## src/rtl/countdown_timer.sv

```systemverilog
// MM:SS BCD countdown timer with IDLE/RUN/PAUSE/EXPIRED control FSM.
// It decrements one second per external tick while in RUN.
module countdown_timer (
  input  logic       clk,
  input  logic       reset,
  input  logic       tick,
  input  logic       load,
  input  logic       start,
  input  logic       stop,
  input  logic       clear_alarm,
  input  logic [2:0] d_min_t,
  input  logic [3:0] d_min_o,
  input  logic [2:0] d_sec_t,
  input  logic [3:0] d_sec_o,
  output logic [2:0] q_min_t,
  output logic [3:0] q_min_o,
  output logic [2:0] q_sec_t,
  output logic [3:0] q_sec_o,
  output logic       running,
  output logic       expired,
  output logic       done
);

  localparam int unsigned TW = 3;
  localparam int unsigned OW = 4;

  typedef enum logic [1:0] {IDLE, RUN, PAUSE, EXPIRED} state_t;

  state_t        state, state_nxt;
  logic [TW-1:0] min_t_nxt, sec_t_nxt;
  logic [OW-1:0] min_o_nxt, sec_o_nxt;
  logic          done_nxt;

  logic [TW-1:0] ld_min_t, ld_sec_t, dec_min_t, dec_sec_t;
  logic [OW-1:0] ld_min_o, ld_sec_o, dec_min_o, dec_sec_o;
  logic          borrow_sec_o, borrow_sec_t, borrow_min_o;
  logic          count_zero, last_sec;

  // Preset digits are clamped independently so the count never exceeds 59:59.
  assign ld_min_t = (d_min_t > TW'(5)) ? TW'(5) : d_min_t;
  assign ld_min_o = (d_min_o > OW'(9)) ? OW'(9) : d_min_o;
  assign ld_sec_t = (d_sec_t > TW'(5)) ? TW'(5) : d_sec_t;
  assign ld_sec_o = (d_sec_o > OW'(9)) ? OW'(9) : d_sec_o;

  // One-second BCD decrement with borrow rippling from seconds-ones upward.
  assign borrow_sec_o = (q_sec_o == OW'(0));
  assign borrow_sec_t = borrow_sec_o && (q_sec_t == TW'(0));
  assign borrow_min_o = borrow_sec_t && (q_min_o == OW'(0));

  assign dec_sec_o = borrow_sec_o ? OW'(9) : q_sec_o - OW'(1);
  assign dec_sec_t = !borrow_sec_o ? q_sec_t :
                     (borrow_sec_t ? TW'(5) : q_sec_t - TW'(1));
  assign dec_min_o = !borrow_sec_t ? q_min_o :
                     (borrow_min_o ? OW'(9) : q_min_o - OW'(1));
  assign dec_min_t = borrow_min_o ? q_min_t - TW'(1) : q_min_t;

  assign count_zero = (q_min_t == TW'(0)) && (q_min_o == OW'(0)) &&
                      (q_sec_t == TW'(0)) && (q_sec_o == OW'(0));
  assign last_sec   = (q_min_t == TW'(0)) && (q_min_o == OW'(0)) &&
                      (q_sec_t == TW'(0)) && (q_sec_o == OW'(1));

  // Next-state and next-count decode; stop outranks tick, load outranks start.
  always_comb begin
    state_nxt = state;
    min_t_nxt = q_min_t;
    min_o_nxt = q_min_o;
    sec_t_nxt = q_sec_t;
    sec_o_nxt = q_sec_o;
    done_nxt  = 1'b0;
    case (state)
      IDLE, PAUSE: begin
        if (load) begin
          state_nxt = IDLE;
          min_t_nxt = ld_min_t;
          min_o_nxt = ld_min_o;
          sec_t_nxt = ld_sec_t;
          sec_o_nxt = ld_sec_o;
        end else if (start && !count_zero) begin
          state_nxt = RUN;
        end
      end
      RUN: begin
        if (stop) begin
          state_nxt = PAUSE;
        end else if (tick) begin
          min_t_nxt = dec_min_t;
          min_o_nxt = dec_min_o;
          sec_t_nxt = dec_sec_t;
          sec_o_nxt = dec_sec_o;
          if (last_sec) begin
            state_nxt = EXPIRED;
            done_nxt  = 1'b1;
          end
        end
      end
      EXPIRED: begin
        if (clear_alarm) begin
          state_nxt = IDLE;
          min_t_nxt = '0;
          min_o_nxt = '0;
          sec_t_nxt = '0;
          sec_o_nxt = '0;
        end
      end
      default: state_nxt = IDLE;
    endcase
  end

  // State, count and status flags; flags decode the next state so they track state exactly.
  always_ff @(posedge clk or negedge reset) begin
    if (!reset) begin
      state   <= IDLE;
      q_min_t <= '0;
      q_min_o <= '0;
      q_sec_t <= '0;
      q_sec_o <= '0;
      running <= 1'b0;
      expired <= 1'b0;
      done    <= 1'b0;
    end else begin
      state   <= state_nxt;
      q_min_t <= min_t_nxt;
      q_min_o <= min_o_nxt;
      q_sec_t <= sec_t_nxt;
      q_sec_o <= sec_o_nxt;
      running <= (state_nxt == RUN);
      expired <= (state_nxt == EXPIRED);
      done    <= done_nxt;
    end
  end

endmodule
```

## config.mk

```make
export PLATFORM = asap7
export DESIGN_NAME = countdown_timer
export DESIGN_NICKNAME = d
export VERILOG_FILES = /design/src/rtl/countdown_timer.sv
export SDC_FILE = /design/constraint.sdc
export NUM_CORES = 1
export LEC_CHECK = 0
export BUFFER_PORTS_ARGS = -buffer_cell BUFx2_ASAP7_75t_R
export CAP_MARGIN = 20
export CORE_ASPECT_RATIO = 0.7
export CORE_UTILIZATION = 53
export CORNER = BC
export DETAILED_ROUTE_END_ITERATION = 6
export PLACE_DENSITY = 0.8
export SKIP_CTS_REPAIR_TIMING = 1
export SYNTH_ARGS = -nofsm -noshare
export SYNTH_HDL_FRONTEND = slang
export SYNTH_SLANG_ARGS = --single-unit
```

## constraint.sdc

```tcl
# times in ps, capacitances in fF
create_clock -name clk -period 205 [get_ports clk]
set_input_delay 41 -clock clk [delete_from_list [all_inputs] [get_ports clk]]
set_output_delay 41 -clock clk [all_outputs]
set_load 1 [all_outputs]
```

### Word-level counts from Yosys, hierarchy flattened

Index checks and enable logic that the tools add are counted.

* eq/ne operators: 13
* order comparisons: 4
* reduce and logical (&&, ||, !) cells: 18
* $add $sub $neg: 4
* multiplexer cells: 39

Operators by type and width (number)
* $mux 4: 12
* $mux 3: 12
* $pmux 4 s3: 2
* $pmux 3 s3: 2
* $reduce_and 5->1: 3
* $ne 2x2->1 const B: 7
* $mux 2: 6
* $gt 4x4->1 const B: 2
* $logic_not 4->1: 2
* $sub 4x1->4 const B: 2
* $logic_and 1x1->1: 7
* $eq 2x2->1 const B: 3
* $gt 3x3->1 const B: 2
* $logic_not 3->1: 2
* $pmux 2 s3: 1
* $sub 3x1->3 const B: 2
* $eq 2x1->1 const B: 2
* $eq 4x1->1 const B: 1
* $mux 1: 4
* $reduce_and 4->1: 1
* $logic_not 2->1: 1
* $reduce_or 2->1: 1
* $logic_not 1->1: 1

* output and inout bits: 17
* flip-flop bits (word level): 19
* word-level logic and storage cells: 86

### Longest topological paths before layout

Gate-level depths: netlist (run 1).

* depth in word-level cells: 10
* depth in mapped cells: 6
* mapped depth without buffers: 5

### Worst setup path after synthesis (run 1)

OpenSTA, ideal clock, no wires.

* kind: reg-to-reg
* start: reg state[1]
* end: reg q_sec_t[0]
* stages on the path, launching flop included: 7
* setup slack: 24.3 ps
* buffers on the path: 1
* period minus slack after synthesis: 180.7 ps
* arrival: 166.0 ps
* cells stage by stage: DFFASRHQNx1 > INVx1 > OR3x1 > AO221x1 > BUFx6f > NAND2x1 > OA21x2

* cells in the longest elaborated chain, start to end: 4

Ends and longest elaborated chain
* start, declared: RTL line 29 `state_t state, state_nxt;`
* start signal, assigned: RTL line 121 `state <= state_nxt;`
* $eq 2x2->1 or $logic_not 2->1 (tied branches): RTL line 70 `case (state)`
* $reduce_or 2->1: RTL line 70
* $ne 2x2->1 (no line)
* $reduce_and 5->1 (no line)
* end signal, assigned: RTL line 124 `q_sec_t <= sec_t_nxt;`
* end, declared: RTL line 17 `output logic [2:0] q_sec_t,`

Parallel ways exist; a longest one is shown, timed or not.
A chain may end at the register's enable or synchronous reset.

### Final worst setup path (run 1)

* start: reg q_sec_o[2]
* end: reg q_sec_t[0]

* cells in the longest elaborated chain, start to end: 7

Ends and longest elaborated chain
* start, declared: RTL line 18 `output logic [3:0] q_sec_o,`
* start signal, assigned: RTL line 125 `q_sec_o <= sec_o_nxt;`
* $logic_not 4->1 *: RTL line 46 `assign borrow_sec_o = (q_sec_o == OW'(0));`
* $logic_and 1x1->1: RTL line 47 `assign borrow_sec_t = borrow_sec_o && (q_sec_t == TW'(0));`
* $mux 3: RTL line 52 `(borrow_sec_t ? TW'(5) : q_sec_t - TW'(1));`
* $mux 3: RTL line 51 `assign dec_sec_t = !borrow_sec_o ? q_sec_t :`
* $mux 3: RTL line 85 `end else if (tick) begin`
* $mux 3: RTL line 83 `if (stop) begin`
* $pmux 3 s3: RTL line 70

Mark *: on every way between the ends. The rest lies on a longest branch, timed or not. The select of a mux whose other input is x is not followed.

==> qor.yml, run 1 <==
synthesis:
  synth_seq_area_share: 0.385
  synth_top_area_cell: "DFFASRHQNx1"
  ys_seq_elements: 19
  synth.area.top_cells: "DFFASRHQNx1, INVx1, OA21x2"
  netlist_area_sq_um: 18.7
  yosysWarnings: 1
  avgSynthCellArea_sq_um: 0.131
  syn_inst: 143
  yosysTopAreaCellShare: 0.385
  ys_types: 32
clock_tree:
  cts.sinks: 19
  cts_buffers: 3
  cts_root_buffer: "BUFx2"
  clock_path_buffers: 2
  clkTransAtPathRegs_ps: 25
  cts_tree: "done"
  clk_latency_ps: 35
  ctsHtreeMaxLevel: 1
pwr:
  p_comb_frac: 0.609
  internal_power_mw: 0.487
  ir_worst_vdd_mv: 7.73
  power_mw: 0.838
  p_leak_nw: 11.2
  p_sw_frac: 0.419
  p_seq_frac: 0.309
  netSwitchingPower_mw: 0.351
  clkPwrFrac: 0.082
  p_per_area_nw_per_um2: 35200
final_layout:
  drive_above_1_share: 0.393
  n_antenna_cell: 0
  syn_to_final_growth_pct: 27.3
  nets: 228
placed_design:
  gp_congestion: 0.550
  place_ws_ps: 17.4
  port_buffers: 37
  dp_hpwl_um: 346
global_routing:
  grt_usage: 0.0863
  grt_max_degree: 20
  grt-ovfl-total: 0
  grt_first_pass_wirelength_um: 684
  first_global_vias: 1581
timing:
  finalSetupTns_ps: 0
  worstMarginPinSlew_ps: 62.5
  rsz0062_at_grt: "no"
  drv_slew: 0
  finalCriticalPeriod_ps: 191
  min_period_over_period: 0.931
  setup_ws_ps: 14.1
  finClkSkew_ps: 4.22
  slew_headroom: 0.805
  hold_viol: 0
  max_clock_freq_ghz: 5.24
  setup_viol: 0
floorplanning:
  die_w_um: 9.10
  die_h_um: 6.97
  core_sq_um: 34.4
  die-area_sq_um: 63.5
  rows: 18
  start_util: 0.545
  pin_count: 38
critical_path:
  path_max_fanout: 7
  r2r_slack_ps: 14
  slowest_delay_ps: 52
  critical_path.startpoint: "q_sec_o[2]$_DFFE_PN0P_"
  crit_path_cell_trace: "AND4x2 -> NOR3x1 -> AO221x1 -> NAND2x1 -> OA21x2"
  required_ps: 230
  cp-start-kind: "register"
  r2r_start: "q_sec_o[2]$_DFFE_PN0P_"
  crit_family: "simple AND/OR/NAND/NOR gates"
  critPathSlowestCell: "DFFASRHQNx1"
  critical_path_buf_inv_count: 0
  worst_setup_path_end_kind: "register"
  path_class: "register to register"
  timing.critical_path.arrival_ps: 216
detailed_routing:
  highest_layer: "M5"
  ant_nets: 0
  drc: 0
  drtIter0Drc: 56
  dr_total_vias: 1680
  wirelength_um: 430
  dr.pass1.iters: 3
  m2_length_um: 149
  wl_m4_um: 59
  m3_length_um: 199
  wire_per_inst_um: 1.78
  via_per_inst: 6.94
min_path:
  hold_class: "primary input to asynchronous set/reset pin"
run_status:
  outcome: "complete, no violations"
run:
  cap_violations: 0
[state kept, by name, indices dropped and copies added (netlist names)]
signal   flops
q_min_o      4
q_sec_o      4
q_min_t      3
q_sec_t      3
state        2
done         1
expired      1
running      1
[per-stage QoR]
| step | cells | area [sq um] | util | hold slack (ps) |
|---|---|---|---|---|
| floorplan | 161 | 19.5 | - | 24.1 |
| global placement | 238 | 23.5 | 0.684 | 41.5 |
| detailed placement | 238 | 23.5 | 0.684 | 41.4 |
| CTS | 242 | 23.8 | 0.693 | 11.6 |
| global route | 242 | 23.8 | 0.693 | 10.8 |
| finish | 242 | 23.8 | 0.693 | 11.9 |
[cells in the mapped netlist]
library cell and count:
BUFx6f 2, OA33x2 1, OR3x1 3, OAI22x1 2, AND3x1 7, AO22x1 2
AO21x2 1, TIEHIx1 1, OA222x2 1, NOR2x1 3, AO221x1 3, AO33x2 3
NAND3x1 1, AO22x2 2, AO32x1 6, AND4x2 3, INVx1 27, AO21x1 12
BUFx2 1, DFFASRHQNx1 19, AND5x1 1, BUFx5 1, OAI21x1 4, NOR3x1 1
BUFx3 1, AND4x1 1, AOI22x1 2, OA21x2 11, OR2x2 2, AOI21x1 3
AND2x2 7, NAND2x1 9
[layer usage]
| metal | vias up | GRT usage |
|---|---|---|
| M1 | 619 | - |
| M2 | 877 | 0.195 |
| M3 | 156 | 0.161 |
| M4 | 28 | 0.0364 |
| M5 | 0 | 0.0340 |
| M6 | 0 | 0 |
| M7 | - | 0 |
[layout by cell type, fill, tap and decap left out, types with 4 or more instances in the layout]
cell,n
NAND2x1,9
BUFx2,41
AND3x1,7
OAI21x1,4
AO21x1,12
DFFASRHQNx1,19
BUFx3,8
INVx1,27
OA21x2,11
AO32x1,6
AND2x2,7
TIEHIx1,19
[path summary, 6_finish.rpt]
path / endpoint / cells past startpoint
worst max-delay path: q_sec_t[0]$_DFFE_PN0P_ / 5
worst min-delay path: q_min_o[0]$_DFFE_PN0P_ / 1
worst max register to register: q_sec_t[0]$_DFFE_PN0P_ / 5
worst min register to register: q_sec_t[2]$_DFFE_PN0P_ / 1
max in group asynchronous: q_sec_o[3]$_DFFE_PN0P_ / 1
min in group clk: q_sec_t[2]$_DFFE_PN0P_ / 3
[final cells by class]
| cell class | count | area, sq um |
|---|---|---|
| Fill cell | 202 | 10.6 |
| Tie cell | 19 | 0.831 |
| Clock buffer | 4 | 0.292 |
| Inverter | 27 | 1.18 |
| Timing Repair Buffer | 46 | 3.54 |
| Multi-Input combinational cell | 91 | 9.72 |
| Sequential cell | 19 | 7.20 |
| Tap cell | 36 | 1.05 |
[logic make-up (layout without fill, tap and decap cells)]
family	Yosys count	in the layout	share of synthesized area
other	1	19	0.00234
buffers and inverters	32	77	0.0935
AO/OA/AOI/OAI	53	53	0.327
flip-flops	19	19	0.385
AND/OR/NAND/NOR	38	38	0.192
[power groups by stage]
| stage | sequential [mW] | clock (mW) | combinational [mW] |
|---|---|---|---|
| after floorplan | 0.270 | 0 | 0.368 |
| after global placement | 0.260 | 0 | 0.501 |
| after detailed placement | 0.263 | 0 | 0.507 |
| after CTS | 0.259 | 0.0700 | 0.509 |
| after global routing | 0.263 | 0.0748 | 0.529 |
| final | 0.259 | 0.0685 | 0.510 |
[worst reg2reg max path, delay by kind of cell (launching register included)]
family          cells  stage delay, ps
compound gates      2              59
flops               1              52
simple gates        3              70
No activity file was read; power rests on OpenSTA's default activity.
==> run 2, diff against run 1 <==
--- a/config.mk
+++ b/config.mk
@@ -11,7 +11,8 @@
 export CORE_UTILIZATION = 53
 export CORNER = BC
 export DETAILED_ROUTE_END_ITERATION = 6
-export PLACE_DENSITY = 0.8
+export PLACE_DENSITY_LB_ADDON = 0.3
+export SETUP_SLACK_MARGIN = 20.0
 export SKIP_CTS_REPAIR_TIMING = 1
 export SYNTH_ARGS = -nofsm -noshare
 export SYNTH_HDL_FRONTEND = slang
==> run 2 against run 1 <==
Net effect:
- utilization is 1.5 points higher
- highest routed layer unchanged
- critical path type unchanged
- combinational power is 4.1% higher
- maximum frequency is 4.6% higher
- sequential power hardly changed
- register-to-register slack better by 8 ps
- worst hold slack worse by 1.6 ps
- count of clock-buffer cells in the layout stayed put
- largest cell class unchanged
- global-route usage is 0.054 points higher
==> qor.yml, run 2 (synthesis gave the netlist of run 1 again) <==
run_status:
  outcome: "complete, no violations"
critical_path:
  r2r_start: "q_sec_o[1]$_DFFE_PN0P_"
  timing.critical_path.arrival_ps: 204  # -12 ps
  worst_setup_path_end_kind: "register"
  path_max_fanout: 7  # unchanged
  path_class: "register to register"
  cp-start-kind: "register"
  required_ps: 226  # -3 ps
  critical_path.startpoint: "q_sec_o[1]$_DFFE_PN0P_"
global_routing:
  grt_first_pass_wirelength_um: 689  # +0.73%
  first_global_vias: 1577  # -0.25%
  grt_max_degree: 21  # +5.0%
  grt-ovfl-total: 0  # unchanged
  grt_usage: 0.0868  # +0.000543
clock_tree:
  clock_path_buffers: 2  # unchanged
  cts.sinks: 19  # unchanged
  cts_buffers: 3  # unchanged
  ctsHtreeMaxLevel: 1  # unchanged
  cts_tree: "done"
  clkTransAtPathRegs_ps: 26  # about the same
  clk_latency_ps: 35  # about the same
  cts_root_buffer: "BUFx2"
final_layout:
  nFillCells: 192  # -5.0%
  mostFrequentLayoutCell: "BUFx2"
  drive_above_1_share: 0.410  # +0.0163
  nets: 232  # +1.8%
  n_antenna_cell: 0  # unchanged
  final_area_sq_um: 24.3  # +2.2%
  layout.cells.non_filler: 246  # +1.7%
  mostFrequentLayoutCells: "BUFx2, INVx1, DFFASRHQNx1, TIEHIx1"
  regArea_sq_um: 7.20  # unchanged
  top_regs: "q_min_o x4, q_sec_o x4"
  syn_to_final_growth_pct: 30.1
  multi_input_area_sq_um: 9.74  # +0.15%
timing:
  slew_headroom: 0.806  # +0.00153
  finClkSkew_ps: 3.33  # -0.890 ps
  max_clock_freq_ghz: 5.48  # +4.6%
  drv_slew: 0  # unchanged
  rsz0062_at_grt: "yes"
  finalSetupTns_ps: 0  # unchanged
  finalCriticalPeriod_ps: 183  # -8.31 ps
  min_period_over_period: 0.891  # -0.0405
  hold_viol: 0  # unchanged
  worstMarginPinSlew_ps: 62.0  # -0.488 ps
  setup_viol: 0  # unchanged
placed_design:
  gp_congestion: 0.506  # -8.0%
  place_area_sq_um: 23.4  # -0.37%
  port_buffers: 37  # unchanged
  dp_hpwl_um: 333  # -3.5%
  dp_cells: 237  # -0.42%
detailed_routing:
  wire_per_inst_um: 1.74  # -2.3%
  highest_layer: "M5"
  wl_m4_um: 59  # unchanged
  ant_nets: 0  # unchanged
  drc: 0  # unchanged
  m2_length_um: 140  # -6.0%
  drtIter0Drc: 79  # +41%
  via_per_inst: 6.84  # -1.5%
  wirelength_um: 427  # -0.70%
  dr_total_vias: 1683  # +0.18%
  m3_length_um: 200  # +0.50%
  dr.pass1.iters: 4  # +1
floorplanning:
  core_sq_um: 34.4  # unchanged
  pin_count: 38  # unchanged
  die_w_um: 9.10  # unchanged
  die_h_um: 6.97  # unchanged
  start_util: 0.545  # unchanged
  die-area_sq_um: 63.5  # unchanged
  rows: 18  # unchanged
pwr:
  power_mw: 0.889  # +6.1%
  p_leak_nw: 11.8  # +5.3%
  p_per_area_nw_per_um2: 36500  # +3.8%
  ir_worst_vdd_mv: 7.04  # -9.0%
min_path:
  hold_class: "primary input to asynchronous set/reset pin"
run:
  cap_violations: 0  # unchanged
## run 2: through the flow
| stage | worst slack [ps] | hold WS (ps) | utilization |
|---|---|---|---|
| 5_1_grt | 19.0 | 9.31 | 0.708 |
| 4_1_cts | 12.8 | 10.1 | 0.695 |
| 3_5_place_dp | 17.6 | 41.9 | 0.682 |
| 2_1_floorplan | 24.3 | 24.1 | - |
| 3_3_place_gp | 20.7 | 41.3 | 0.682 |
| 6_report | 22.4 | 10.3 | 0.708 |
## run 2: worst max-delay path, cell delays in order (launching register included)
cell and delay, ps:
DFFASRHQNx1 47, AND4x2 36, NOR3x1 18, AO221x2 38
BUFx3 18, OAI22x1 8
## run 2: final cells by class
cell class	count	share of cell area
Tie cell	19	0.0341
Clock buffer	4	0.0186
Multi-Input combinational cell	91	0.400
Inverter	27	0.0485
Sequential cell	19	0.296
Tap cell	36	0.0431
Timing Repair Buffer	50	0.160
## run 2: final timing paths
path | endpoint | slack [ps] | cells past startpoint
min in group clk | q_sec_o[3]$_DFFE_PN0P_ | 18 | 3
worst max register to register | q_sec_t[2]$_DFFE_PN0P_ | 22 | 5
worst max-delay path | q_sec_t[2]$_DFFE_PN0P_ | 22 | 5
worst min register to register | q_sec_t[2]$_DFFE_PN0P_ | 42 | 1
max in group asynchronous | q_min_o[0]$_DFFE_PN0P_ | 180 | 1
worst min-delay path | running$_DFF_PN0_ | 10 | 1
## run 2: power by group
| group | switching, mW | internal (mW) |
|---|---|---|
| clock network | 0.0455 | 0.0528 |
| logic | 0.260 | 0.271 |
| registers | 0.0522 | 0.207 |
| total | 0.358 | 0.531 |
## run 2: per-layer routing
metal | GRT usage | vias to the layer above
M1 | - | 627
M2 | 0.193 | 872
M3 | 0.164 | 154
M4 | 0.0337 | 30
M5 | 0.0388 | 0
M6 | 0 | 0
M7 | 0 | -
